[src/rtl/adder_share_ctrl.sv]
// Two-requester front end for one external 4-bit adder slice.
// Each granted WIDTH-bit add runs nibble-serially, LSB first, with the carry kept in a register.
module adder_share_ctrl #(
   parameter int WIDTH = 16
) (
   input  logic             clk,
   input  logic             rst_n,
   input  logic             i_req0_valid,
   output logic             o_req0_ready,
   input  logic [WIDTH-1:0] i_req0_a,
   input  logic [WIDTH-1:0] i_req0_b,
   input  logic             i_req0_cin,
   input  logic             i_req1_valid,
   output logic             o_req1_ready,
   input  logic [WIDTH-1:0] i_req1_a,
   input  logic [WIDTH-1:0] i_req1_b,
   input  logic             i_req1_cin,
   output logic             o_rsp_valid,
   input  logic             i_rsp_ready,
   output logic             o_rsp_id,
   output logic [WIDTH-1:0] o_rsp_sum,
   output logic             o_rsp_cout,
   output logic [3:0]       o_add_a,
   output logic [3:0]       o_add_b,
   output logic             o_add_cin,
   input  logic [3:0]       i_add_sum,
   input  logic             i_add_cout
);

   localparam int N  = WIDTH / 4;
   localparam int KW = (N > 1) ? $clog2(N) : 1;

   generate
      if ((WIDTH < 4) || ((WIDTH % 4) != 0)) begin : g_bad_width
         $error("adder_share_ctrl: WIDTH must be a multiple of 4 and at least 4");
      end
   endgenerate

   typedef enum logic [1:0] {S_IDLE, S_RUN, S_DONE} state_t;

   state_t              r_state;
   state_t              w_state_next;
   logic                r_ptr;
   logic                r_id;
   logic                r_carry;
   logic [KW-1:0]       r_k;
   logic [N-1:0][3:0]   r_a;
   logic [N-1:0][3:0]   r_b;
   logic [N-1:0][3:0]   r_sum;

   logic                w_any;
   logic                w_gnt_id;
   logic                w_accept;
   logic                w_last;

   // Readies are gated by rst_n so nothing is granted while reset is held.
   assign w_any    = rst_n & (i_req0_valid | i_req1_valid);
   assign w_gnt_id = (i_req0_valid & i_req1_valid) ? r_ptr : i_req1_valid;
   assign w_accept = (r_state == S_IDLE) & w_any;
   assign w_last   = (r_k == KW'(N - 1));

   always_ff @(posedge clk or negedge rst_n) begin
      if (!rst_n) begin
         r_state <= S_IDLE;
      end else begin
         r_state <= w_state_next;
      end
   end

   always_comb begin
      w_state_next = r_state;
      o_req0_ready = 1'b0;
      o_req1_ready = 1'b0;
      o_add_a      = 4'h0;
      o_add_b      = 4'h0;
      o_add_cin    = 1'b0;
      case (r_state)
         S_IDLE: begin
            o_req0_ready = w_accept & ~w_gnt_id;
            o_req1_ready = w_accept &  w_gnt_id;
            if (w_accept) begin
               w_state_next = S_RUN;
            end
         end
         S_RUN: begin
            o_add_a   = r_a[r_k];
            o_add_b   = r_b[r_k];
            o_add_cin = r_carry;
            if (w_last) begin
               w_state_next = S_DONE;
            end
         end
         S_DONE: begin
            if (i_rsp_ready) begin
               w_state_next = S_IDLE;
            end
         end
         default: w_state_next = S_IDLE;
      endcase
   end

   always_ff @(posedge clk or negedge rst_n) begin
      if (!rst_n) begin
         r_ptr   <= 1'b0;
         r_id    <= 1'b0;
         r_carry <= 1'b0;
         r_k     <= '0;
         r_a     <= '0;
         r_b     <= '0;
         r_sum   <= '0;
      end else begin
         case (r_state)
            S_IDLE: begin
               if (w_accept) begin
                  r_a     <= w_gnt_id ? i_req1_a   : i_req0_a;
                  r_b     <= w_gnt_id ? i_req1_b   : i_req0_b;
                  r_carry <= w_gnt_id ? i_req1_cin : i_req0_cin;
                  r_id    <= w_gnt_id;
                  r_ptr   <= ~w_gnt_id;
                  r_k     <= '0;
               end
            end
            S_RUN: begin
               r_sum[r_k] <= i_add_sum;
               r_carry    <= i_add_cout;
               if (!w_last) begin
                  r_k <= r_k + KW'(1);
               end
            end
            default: begin
            end
         endcase
      end
   end

   assign o_rsp_valid = (r_state == S_DONE);
   assign o_rsp_id    = r_id;
   assign o_rsp_sum   = r_sum;
   assign o_rsp_cout  = r_carry;

endmodule

[config.mk]
export PLATFORM = ihp-sg13g2
export DESIGN_NAME = adder_share_ctrl
export DESIGN_NICKNAME = d
export VERILOG_FILES = /design/src/rtl/adder_share_ctrl.sv
export SDC_FILE = /design/constraint.sdc
export NUM_CORES = 1
export LEC_CHECK = 0
export BUFFER_PORTS_ARGS = -buffer_cell sg13g2_buf_2
export CORE_ASPECT_RATIO = 1.75
export CORE_MARGIN = 20
export CORE_UTILIZATION = 56
export CTS_BUF_LIST = sg13g2_buf_2 sg13g2_buf_4 sg13g2_buf_8
export DETAILED_ROUTE_END_ITERATION = 10
export HOLD_SLACK_MARGIN = 0.08
export PLACE_DENSITY = 0.93
export SKIP_LAST_GASP = 1
export SLEW_MARGIN = 20
export SYNTH_ARGS = -nofsm -noshare
export SYNTH_HDL_FRONTEND = slang
export SYNTH_SLANG_ARGS = --single-unit
[constraint.sdc]
create_clock -name clk -period 1.74 [get_ports clk]
set_input_delay 0.087 -clock clk [delete_from_list [all_inputs] [get_ports clk]]
set_output_delay 0.087 -clock clk [all_outputs]
set_load 0.01 [all_outputs]
# Word level (Yosys, flattened, before mapping)
# Cells that the tools add are included.
[totals]
in_bits = 76
ff_bits = 55
word_cells = 66
[classes]
n_mux = 25
add_sub_neg = 1
magnitude_cmp = 2
reduce_logical = 7
bitwise = 7
n_eq_ne = 7
[op_table]
columns = ["cell", "count"]
rows = [
  ["2-to-1 mux 16 bit", 2],
  ["2-to-1 mux 4 bit", 5],
  ["binary-select mux 4 bit (select 2 bit)", 2],
  ["bitwise mux 16 bit", 1],
  ["2-to-1 mux 2 bit", 5],
  ["demux 4 bit (select 2 bit)", 1],
  ["2-to-1 mux 1 bit", 6],
  ["!= test 2 bit (second input constant)", 3],
  ["case mux 2 bit (3 select lines)", 1],
  ["AND reduction 3 bit", 2],
  ["bitwise AND 1 bit", 5],
  ["equality test 2 bit (second input constant)", 2],
  ["case mux 2 bit (2 select lines)", 1],
  ["AND reduction 2 bit", 2],
  ["< comparator 2 x 3 -> 1 bit (second input constant)", 1],
  ["adder 2 x 1 -> 2 bit (second input constant)", 1],
  ["equality test 2 x 1 -> 1 bit (second input constant)", 1],
  [">= comparator 2 x 1 -> 1 bit (second input constant)", 1],
  ["zero test 2 bit", 1],
  ["!= test 2 x 1 -> 1 bit (second input constant)", 1],
  ["case mux 1 bit (2 select lines)", 1],
  ["nonzero test 2 bit", 1],
  ["logical AND 1 bit", 1],
  ["NOT 1 bit", 1],
  ["OR 1 bit", 1],
]

# Depth between registers and ports, before layout
# Gate-level depths: netlist of the first run.
[depth]
ltp_word = 5
mapped_depth = 6

# Least setup slack after synthesis of the first run
# OpenSTA, ideal clock, no wires.
[synth_timing]
kind = "reg2reg"
startpoint = "reg r_ptr"
endpoint = "reg r_a[0] (netlist bit)"
t_arrival_ps = 819
setup_slack_ps = 799
period_less_slack_ps = 941
stages_incl_launch_ff = 7
path_cell_list = "dfrbpq_1 -> nand2b_1 -> nand2_1 -> buf_2 -> buf_4 -> mux2_1 -> mux2_1"
[synth_between]
elab_chain_len = 2
[synth_lines]
columns = ["item", "line_no", "rtl"]
rows = [
  ["start, declared", "43", "logic r_ptr;"],
  ["start signal, assigned", "119", "r_ptr <= ~w_gnt_id;"],
  ["2-to-1 mux 1 bit", "58", "assign w_gnt_id = (i_req0_valid & i_req1_valid) ? r_ptr : i_req1_valid;"],
  ["2-to-1 mux 16 bit", "115", "r_a <= w_gnt_id ? i_req1_a : i_req0_a;"],
  ["end signal, assigned", "115", ""],
  ["end, declared", "47", "logic [N-1:0][3:0] r_a;"],
]
# No other way between the ends.
# A chain may end at the register's enable or synchronous reset.

# Final worst setup path of the first run
[layout_timing]
startpoint = "reg r_k[0]"
endpoint = "out o_add_a[3]"
[layout_between]
elab_chain_len = 3
[layout_lines]
columns = ["item", "line_no", "rtl"]
rows = [
  ["start, declared", "46", "logic [KW-1:0] r_k;"],
  ["start signal, assigned", "127", "r_k <= r_k + KW'(1);"],
  ["binary-select mux 4 bit (select 2 bit)", "86", "o_add_a = r_a[r_k];"],
  ["2-to-1 mux 4 bit (not written as such)", "86", ""],
  ["2-to-1 mux 4 bit", "77", "case (r_state)"],
  ["end, declared", "23", "output logic [3:0] o_add_a,"],
]
# No other way between the ends. The select of a mux whose other input is x is not followed.

==> results.txt, run 1 <==
Headroom to the max-slew limit came out at 84.05%. STA classifies the critical path endpoint as a primary output. The worst-case clock buffer depth came out at 2. The HPWL after detailed placement came out at 8590 µm. The final-stage net count came out at 409. The total nets after synthesis came out at 274. For this run, the total global-route usage over all layers was measured as 8.171%.

Setup slack on the critical path of the routed design comes to 364.8 ps. The max-capacitance violation count is 0. Counting I/O delays and the setup requirement, the final critical path takes 1375 ps. The netlist area before placement is 4964 µm². The internal power came out at 3.834 mW.

The row count is 32. The post-route netlist has 36.75% of its cells at a drive strength greater than 1. The count of yosys warnings during synthesis came out at 1. The clock network fraction of total power is 8.8%. Setup repair after global routing left no endpoint under its margin.

The analysis attributes to cell leakage a power of 195.6 nW. The pin slew with the least headroom to its limit is 400.0 ps. The number of max-fanout violations in the final report came out at 0. The core region is 8535 µm². At the worst endpoint, the required time is 1650 ps.

The main combinational cell family by area after synthesis is multiplexers. In the layout the commonest cells are sg13g2_buf_2, sg13g2_mux2_1, sg13g2_dfrbpq_1, sg13g2_buf_1, sg13g2_and2_1. The remaining global-route overflow is 0. The total via count after detailed routing is 1996. The number of distinct library cells after synthesis is 21. In the routed design, unresolved DRC markers number 0.

The number of detailed-routing iterations run before antenna repair came out at 4. The area added between synthesis and finish is 25.73%. The post-synthesis xor/xnor area fraction is 0%. Net switching is 23.36% of the power. In this run the remaining antenna-violating nets after routing total 0. The final setup TNS came out at 0 ps.

During I/O placement, the number of pins put on the boundary was 106. The H-tree depth reported by CTS came out at 3. Leaving out fill and tap cells, the most frequent cell in the layout is sg13g2_buf_2. The count of state elements after synthesis came out at 55. The number of max-slew violations in the final report is 0. The min-delay analysis places its worst path in the category input pin to flop.

The largest total area in the synthesized netlist belongs to sg13g2_dfrbpq_1. Clock-pin slew was measured on the worst setup and hold paths at 50 ps. VDD sags by at most 0.007311 V. The Metal4 routed wirelength came out at 225 µm.

The area share of the largest cell type after synthesis is 54.28%. Per report_power, the combinational group accounts for 34.3% of the total. The maximum clock skew at final layout came out at 5.734 ps. The initial antenna violation count is 0.

The Metal3 wire length came out at 3800 µm. The switching power came out at 1.169 mW. In the synthesized netlist, the number of instances is 198. The antenna diode count is 0. The worst slack after detailed placement came out at 530.8 ps. The global-route wire length before repair came out at 15700 µm.

Port buffering added 105 buffers. The number of global-route vias before repair is 2205. By startpoint and endpoint, the worst setup path is classified as flop to primary output. The number of gates resized after cts came out at 0. The number of buffers created by CTS is 9. The area enclosed by the die boundary is 18290 µm².

The worst setup path is launched from a flop. TritonCTS built the clock tree. Derived from the worst setup path, the maximum achievable clock frequency is 727.2 MHz. After detailed routing, the number of vias per cell comes to 6.012. In this run the horizontal extent of the chip is 111.2 µm. The power share of the sequential group is 56.9%. The post-synthesis area per instance is 25.07 µm². Sequential cells were found to cover 54.28% of the synthesized design area. The total count of hold-check failures in the final report came out at 0.

The overall die height came out at 164.6 µm. The clock sink total came out at 55. The starting density of the core is 58.16%. The power density of the placed cells is 801.6 nW/µm². In the post-synthesis netlist, the biggest area contributors are sg13g2_dfrbpq_1, sg13g2_mux2_1, sg13g2_mux4_1. Tap insertion was completed with 0 tapcells. The synthesized-area fraction occupied by ao, oa, aoi and oai cells came out at 1.754%. The iteration-0 DRC count of the detailed router is 148. The fraction of the cycle the final worst path needs is 79.03%.

The later pin in the worst-skew pair is clocked with a latency of 230 ps. The wire length on Metal2 is 6445 µm. The final layout contains routed wiring with a total length of 10470 µm. The arrival time of data at the critical path endpoint is 1290 ps. The fraction of the mapped netlist area in simple logic gates is 5.848%. Routability-driven placement finished with a final weighted congestion of 0.5429.

The final count of negative-setup-slack endpoints came out at 0. The root buffer cell is sg13g2_buf_4. After detailed routing, the average wire length per cell comes to 31.54 µm. The largest net degree at the start of global routing is 9.

The completed layout was analyzed and its total power is 5.003 mW. The largest fanout on the critical path is 8. The run finished with clean final reports. The multiplexer fraction of the synthesized cell area is 35.38%.
-- sequential cells by signal (all words and copies together), names as in the netlist --
signal,flops
r_b,16
r_a,16
r_k,2
r_state,2
o_rsp_id,1
o_rsp_cout,1
o_rsp_sum,16
r_ptr,1
-- cell usage after synthesis (all sizes together) --
cell type  instances
inv                1
nor2b              4
nor2               2
mux4               8
dfrbpq            55
and3               1
mux2              80
nand2b             7
nor3               3
nand3              1
a221oi             1
or2                1
buf               14
o21ai              6
nand2              1
and2              11
a21oi              2
-- metal layers --
| layer | share of wire (%) | track usage [%] |
|---|---|---|
| Metal2 | 62 | 24.42 |
| Metal5 | 0 | 0 |
| Metal3 | 36 | 10.30 |
| Metal4 | 2.1 | 0 |
-- power by group through the flow --
stage | combinational, mW | clock (mW) | sequential [mW]
2_1_floorplan | 1.15 | 0 | 2.79
3_3_place_gp | 1.67 | 0 | 2.83
3_5_place_dp | 1.71 | 0 | 2.86
4_1_cts | 1.73 | 0.448 | 2.85
5_1_grt | 1.85 | 0.486 | 2.89
6_report | 1.71 | 0.442 | 2.85
-- cell type report --
type	instances	area, µm²
inverter	1	5.443
clock buffer	9	130.6
clock inverter	1	5.443
sequential	55	2694
multi-input combinational	128	2134
timing repair buffer	138	1272
fill	341	2293
-- critical path, cell delays in order (launching register included) --
cell             delay, ps
sg13g2_dfrbpq_1        280
sg13g2_buf_2           210
sg13g2_buf_1           160
sg13g2_mux4_1          250
sg13g2_and2_1           80
sg13g2_buf_2            80
-- per-stage QoR --
stage / hold WS [ps] / cells / area [µm²] / util, %
2_1_floorplan: 184.0 / 198 / 4964 / -
3_3_place_gp: 287.5 / 316 / 6007 / 70.39
3_5_place_dp: 286.7 / 316 / 6007 / 70.39
4_1_cts: 123.6 / 332 / 6242 / 73.13
5_1_grt: 110.4 / 332 / 6242 / 73.13
6_report: 128.3 / 332 / 6242 / 73.13
-- cell families after synthesis --
family                 after synthesis
AO/OA/AOI/OAI                        9
AND/OR/NAND/NOR                     31
multiplexers                        88
flip-flops                          55
buffers and inverters               15
-- path summary, 6_finish.rpt --
kind                                       from                       end  slack (ps)  depth (start not counted)
min reg2reg                o_rsp_id$_DFFE_PN0P_      o_rsp_id$_DFFE_PN0P_         310                          2
max in group asynchronous                 rst_n  o_rsp_sum[5]$_DFFE_PN0P_         920                          4
max reg2reg                  r_k[1]$_DFFE_PN0P_  o_rsp_sum[1]$_DFFE_PN0P_         510                          3
min                                 i_req0_a[1]        r_a[1]$_DFFE_PN0P_         130                          3
max                          r_k[0]$_DFFE_PN0P_                o_add_a[3]         360                          5
min in group asynchronous                 rst_n       r_a[15]$_DFFE_PN0P_         290                          2
-- timing repair --
action | in CTS | in global routing
hold endpoints to repair | 16 | 0
hold buffers | 6 | 0
setup buffers | 0 | 0
Note: power is estimated with default switching activity, not from simulation.
==> run 2: changes to the inputs <==
--- a/config.mk
+++ b/config.mk
@@ -8,11 +8,11 @@
 export BUFFER_PORTS_ARGS = -buffer_cell sg13g2_buf_2
 export CORE_ASPECT_RATIO = 1.75
 export CORE_MARGIN = 20
-export CORE_UTILIZATION = 56
+export CORE_UTILIZATION = 47
 export CTS_BUF_LIST = sg13g2_buf_2 sg13g2_buf_4 sg13g2_buf_8
 export DETAILED_ROUTE_END_ITERATION = 10
 export HOLD_SLACK_MARGIN = 0.08
-export PLACE_DENSITY = 0.93
+export PLACE_DENSITY = 0.83
 export SKIP_LAST_GASP = 1
 export SLEW_MARGIN = 20
 export SYNTH_ARGS = -nofsm -noshare
==> constraint.sdc (replaced) <==
create_clock -name clk -period 1.2 [get_ports clk]
set_input_delay 0.06 -clock clk [delete_from_list [all_inputs] [get_ports clk]]
set_output_delay 0.06 -clock clk [all_outputs]
set_load 0.01 [all_outputs]
==> run 2 against run 1 <==
  * Register-to-register slack got worse by 380 ps
  * Total power up 47%
  * Sequential share of layout area down 1.4 points
  * Clock power grew 49%
  * Utilization fell by 9.9 points
  * Non-clock buffer count rose by 13
  * Cell count rose by 3.9%
  * Critical path type unchanged
  * Largest cell class unchanged
  * Largest power group unchanged
==> results.txt, run 2 (synthesized netlist as in run 1, its figures left out) <==
The worst vdd rail ir drop came out at 0.008019 V. The leakage component of the power is 287.2 nW. The critical path's slowest cell is sg13g2_dfrbpq_1. After detailed routing, the Metal4 layer carries 125 µm of wire.

The count of pins on the block boundary is 106. After clock tree synthesis, the clock-pin slew on the worst setup and hold paths is 50 ps. After detailed routing, the wire length on Metal2 is 6425 µm. Setup repair after global routing could not meet its margin everywhere. Grouping stages by cell kind, the critical path spends the most delay in buffers and inverters. The initial antenna violation count came out at 0. The ratio of routed vias to standard cells is 5.591. The routed length per instance is 30.06 µm.

Buffers placed on the I/O ports in this run total 105. The clock reaches the later pin of the worst-skew pair after 240 ps. The worst setup path is captured at a primary output.

The share of the core filled with cells came out at 63.25%. 0 antenna diodes ended up in the layout. The pin slew with the least headroom to its limit is 331.6 ps. The minimum clock period after layout is 1123 ps. The path with the worst hold slack has its endpoint at r_b[5]$_DFFE_PN0P_. The clock tree from TritonCTS is done. In this run the worst path has a maximum fanout of 8.

In the detailed route, the total length drawn on Metal3 is 3818 µm. The class of the tightest hold or removal check is input pin to flop. The number of buffers created by CTS is 9.

The first global-routing pass estimated 15310 µm of wire. The die width came out at 117.7 µm. The count of cells along the worst register-to-register path is 4. The number of global-route vias before repair came out at 2167.

The number of well taps is 0. Clock tree synthesis found a total of 55 sinks. Walking the worst path, the cells encountered are nor3_2 -> buf_4 -> buf_4 -> and2_1 -> buf_2. The capturing point of the worst reg2reg path is o_rsp_sum[4]$_DFFE_PN0P_.

The routed layout has 1929 vias. For this configuration, the core starts out at a cell density of 48.55%. Relative to the synthesized area, the layout overhead comes to 30.26%. The routability-driven placement congestion ratio came out at 0.5446. In this run the vertical extent of the chip is 176.0 µm. Data arrives at the worst endpoint at 1060 ps. The iteration-0 DRC count of the detailed router came out at 98.

The top cell types in the final layout, fill and taps aside, are sg13g2_buf_2, sg13g2_mux2_1, sg13g2_dfrbpq_1, sg13g2_buf_1, sg13g2_dlygate4sd3_1. Counting stages on the worst path, the most repeated cell is sg13g2_buf_4. The worst path uses 93.60% of the clock period. The root buffer cell is sg13g2_buf_4.

Leaving out fill and tap cells, the most frequent cell in the layout is sg13g2_buf_2. The longest clock path from root to sink contains 2 buffers. The power density of the placed cells came out at 1137 nW/µm². The HPWL after detailed placement came out at 8496 µm. The proportion of layout cells with a drive suffix above 1 is 38.55%.

The final count of negative-setup-slack endpoints is 0. The number of detailed-routing iterations run before antenna repair is 4. After global routing the overflow that remains totals 0. The worst hold path passes through 3 cells. STA classifies the critical path startpoint as a flop. The flow ran to the end, and the final reports show no timing, DRC or antenna violations.

Across the run, the number of max-cap violations was 0. The worst register-to-register path has a setup slack of 130 ps. The number of buffers and inverters on the critical path is 3. The worst stage delay on the critical path came out at 230 ps.

The number of max-slew violations in the final report is 0. In the final design database the tool counted 422 nets. The largest net degree at the start of global routing came out at 9. The row count came out at 35.

The total wire length came out at 10370 µm. The worst slack on hold paths came out at 94.98 ps. The H-tree depth reported by CTS came out at 3.

The worst hold path begins at i_req0_b[5]. The worst slack after detailed placement is 146.9 ps. The placeable core area came out at 10220 µm².

The maximum clock skew at final layout came out at 4.215 ps. The startpoint identified for the worst register-to-register timing path is r_state[0]$_DFFE_PN0P_. The worst pin sits at a relative slew slack of 86.77%. Global routing consumed, over all layers together, 7.014% of the routing resources. Data on the critical path is required at its endpoint by 1140 ps. The worst path meets setup with 76.85 ps of slack. The classification of the worst setup path is flop to primary output. The total count of hold-check failures in the final report came out at 0. The remaining routing DRC violations is 0. The maximum clock frequency is 890.4 MHz.

The residual antenna-violating net count after detailed routing came out at 0. The die covers 20710 µm². The number of max-fanout violations in the final report came to 0.
run 2: worst max path at each step:
stage / start / slack [ps] / cells after the start / to
after floorplan: r_ptr$_DFFE_PN0P_ / 260 / 6 / r_a[0]$_DFFE_PN0P_
after global placement: rst_n / 170 / 6 / r_a[15]$_DFFE_PN0P_
after detailed placement: r_state[0]$_DFFE_PN0P_ / 150 / 3 / o_rsp_sum[4]$_DFFE_PN0P_
after CTS: r_state[1]$_DFFE_PN0P_ / 3 / 5 / o_req0_ready
after global routing: r_state[1]$_DFFE_PN0P_ / -2 / 5 / o_req0_ready
final: r_state[1]$_DFFE_PN0P_ / 80 / 5 / o_req0_ready
run 2: repair_timing:
| action | CTS | global route |
|---|---|---|
| endpoints found under the setup margin | 6 | 8 |
| setup buffers | 0 | 1 |
| gates resized for setup | 4 | 8 |
| hold buffers | 8 | 6 |
| hold endpoints to repair | 19 | 4 |
run 2: metrics by stage:
stage                     cell area [µm²]  TNS, ps  total power [mW]  std cells
after CTS                            6329        0             7.353        338
after global placement               6049        0             6.591        320
after detailed placement             6049        0             6.660        320
after global routing                 6467   -1.988             7.692        345
final                                6467        0             7.351        345
after floorplan                      4964        0             5.724        198
run 2: routing by layer:
metal   vias to the layer above  track usage (%)  part of all wire (%)
Metal5                        -                0                     0
Metal3                       22            9.031                    37
Metal1                     1067                -                     -
Metal4                        0          0.09208                   1.2
Metal2                      840            20.47                    62
run 2: power breakdown:
| part | internal, mW | switching, mW | total (mW) |
|---|---|---|---|
| logic | 1.64 | 0.977 | 2.62 |
| registers | 3.74 | 0.329 | 4.07 |
| clock network | 0.279 | 0.379 | 0.658 |
| total | 5.67 | 1.69 | 7.35 |
run 2: cell type report:
type / count / area [µm²]
fillers: 484 / 3758
multi-input cells: 128 / 2137
flip-flops and latches: 55 / 2698
clock buffers: 9 / 130.6
clock inverters: 1 / 5.443
inverters: 1 / 5.443
repair buffers: 151 / 1490
run 2: worst min-delay path: stages:
cell	delay, ps
sg13g2_buf_2	50
sg13g2_mux2_1	80
sg13g2_mux2_1	80
==> run 3: changes to the inputs <==
--- a/config.mk
+++ b/config.mk
@@ -6,13 +6,15 @@
 export NUM_CORES = 1
 export LEC_CHECK = 0
 export BUFFER_PORTS_ARGS = -buffer_cell sg13g2_buf_2
+export CELL_PAD_IN_SITES_DETAIL_PLACEMENT = 0
+export CELL_PAD_IN_SITES_GLOBAL_PLACEMENT = 2
 export CORE_ASPECT_RATIO = 1.75
 export CORE_MARGIN = 20
-export CORE_UTILIZATION = 47
+export CORE_UTILIZATION = 32
 export CTS_BUF_LIST = sg13g2_buf_2 sg13g2_buf_4 sg13g2_buf_8
 export DETAILED_ROUTE_END_ITERATION = 10
 export HOLD_SLACK_MARGIN = 0.08
-export PLACE_DENSITY = 0.83
+export PLACE_DENSITY = 0.82
 export SKIP_LAST_GASP = 1
 export SLEW_MARGIN = 20
 export SYNTH_ARGS = -nofsm -noshare
==> run 3 against run 2 <==
  * Flip-flop and latch count unchanged
  * Register-to-register slack improved by 40 ps
  * Wire length increased by 5.6%
  * Worst hold slack got worse by 2.9 ps
  * Critical endpoint is now o_add_b[3]
  * Largest power group unchanged
==> results.txt, run 3 (synthesized netlist as in run 1, its figures left out) <==
The total placed cells including tap cells came out at 320. The capturing point of the worst reg2reg path is o_rsp_sum[7]$_DFFE_PN0P_. The global-route wire length before repair came out at 15820 µm.

Port buffering added 105 buffers. The H-tree depth reported by CTS came out at 3. The path class of the tightest hold or removal check is input pin to flop. The overall die height is 204.8 µm. The total area inside the core boundary comes to 14860 µm². The final count of negative-setup-slack endpoints came out at 0. Setup repair after global routing left no endpoint under its margin. The max-slew headroom at the worst pin is 89.34%. The ratio of routed vias to standard cells is 5.595. The HPWL after detailed placement is 9363 µm. TritonCTS created 9 clock buffers. The die width came out at 134.2 µm.

Summing all flip-flop and latch instances after layout gives 2694 µm². In this run the worst path has a maximum fanout of 6. Wires add up to 10950 µm.

The smallest setup slack after layout came out at 81.97 ps. Subtracting the final worst setup slack from the clock period gives 1118 ps. The antenna diode count came out at 0. The initial antenna violation count came to 0. The residual antenna-violating net count after detailed routing came out at 0. The number of global-route vias before repair came out at 2113. The floorplan has 42 rows. The library cells used most frequently in the layout, excluding fill and tap cells, are sg13g2_buf_2, sg13g2_mux2_1, sg13g2_dfrbpq_1, sg13g2_buf_1. Adding up every negative setup slack in the final design gives 0 ps. The count of pins on the block boundary came out at 106. The congestion estimate from routability-driven global placement came to 0.5507. The power density of the placed cells came out at 1200 nW/µm². The remaining global-route overflow came out at 0. The clock passes through at most 2 buffers.

In this run the most critical hold path is launched from i_add_cout. The final-stage net count came out at 408. The worst-case IR drop observed on VDD is 0.007109 V. Entering global routing, the biggest net connects 9 pins. The area occupied by multi-input gates came out at 2134 µm². The type of element launching the critical path is a flop. STA puts the critical path data arrival time at 1060 ps. The total via count after detailed routing is 1852. The starting density of the core is 33.41%. The count of cells along the worst register-to-register path is 3. The maximum clock skew at final layout is 2.601 ps. The worst setup path is of the flop to primary output kind. The number of max-slew violations in the final report came to 0. At the later pin of the worst-skew pair, clock insertion delay measures 180 ps. Counting every sink on the clock net gives 55. The root buffer cell is sg13g2_buf_8. The total count of hold-check failures in the final report is 0.

The post-route netlist has 38.67% of its cells at a drive strength greater than 1. For the pin with the worst max-slew slack, the measured transition is 267.4 ps. The slack of the worst reg-to-reg path came out at 170 ps.

Fill cells in the final layout number 921. Following the worst setup path forward leads to its endpoint at o_add_b[3]. The global-route usage over all layers came out at 5.570%. The number of well taps is 0.

The worst setup path is captured at a primary output. The maximum clock frequency came out at 894.4 MHz. The post-CTS repair timing setup buffer count is 0.

The library cell used most frequently in the layout, excluding fill and tap cells, is sg13g2_buf_2. The clock transition at the register clock pins on the worst setup and hold paths after CTS came out at 30 ps. After detailed routing, the number of remaining DRC violations is 0.

TritonCTS built the clock tree. The fraction of the cycle the final worst path needs is 93.17%. The number of max-fanout violations in the final report was 0. Data on the critical path is required at its endpoint by 1140 ps. The leakage component of the power came out at 573.9 nW.

The worst slack after detailed placement came out at 165.0 ps. The iteration-0 DRC count of the detailed router is 34. The die covers 27470 µm².

The power after layout is 7.569 mW. The routed length per instance came out at 33.08 µm. The flow ran to the end, and the final reports show no timing, DRC or antenna violations. The count of non-filler cells in the finished layout came out at 331.

The worst slack on hold paths came out at 92.09 ps. The beginning of the worst register-to-register path is r_state[0]$_DFFE_PN0P_. The area growth from synthesis to layout is 27.05%. The max-capacitance violation count came out at 0. The first detailed-routing pass ran for 4 iterations. The launching element of the worst setup path is r_k[0]$_DFFE_PN0P_.
-- run 3: changes by cell type in the layout (fill, tap and decap cells not counted), sizes merged --
| cell | delta |
|---|---|
| buf | -1 |
| dlygate4sd3 | -13 |
-- run 3: worst min-delay path by stage --
stage	to	cells after the start	slack, ps
global placement	r_state[1]$_DFFE_PN0P_	3	270
floorplan	o_rsp_cout$_DFFE_PN0P_	0	160
finish	o_rsp_cout$_DFFE_PN0P_	3	90
global route	o_rsp_cout$_DFFE_PN0P_	3	90
detailed placement	r_state[1]$_DFFE_PN0P_	3	270
CTS	o_rsp_cout$_DFFE_PN0P_	3	80
-- run 3: cell type report --
cell class | count | area share [%]
clock inverters | 1 | 0.08631
repair buffers | 137 | 19.91
multi-input cells | 128 | 33.83
inverters | 1 | 0.08631
clock buffers | 9 | 3.366
flip-flops and latches | 55 | 42.72
-- run 3: where the power goes --
part	internal (mW)	total (mW)	switching [mW]
combinational	1.57	2.53	0.954
sequential	3.75	4.08	0.334
clock	0.554	0.959	0.405
-- run 3: repair_timing --
action | in CTS | in global routing
hold endpoints to repair | 1 | 0
resized for setup | 0 | 2
hold buffers | 1 | 0
setup endpoints to repair | 0 | 2
-- run 3: through the flow --
stage | instance area (µm²) | util [%]
floorplan | 4964 | -
global placement | 6066 | 40.82
detailed placement | 6066 | 40.82
CTS | 6300 | 42.39
global route | 6307 | 42.44
finish | 6307 | 42.44
-- run 3: critical path, cell delays in order (launching register included) --
cell and delay (ps):
sg13g2_dfrbpq_1 240, sg13g2_buf_1 200, sg13g2_mux4_1 270, sg13g2_and2_1 80, sg13g2_buf_2 80
-- run 3: metal layers --
layer   routed length (µm)  track usage [%]
Metal5                   0                0
Metal4                  30                0
Metal3                4206            7.658
Metal2                6711            15.55
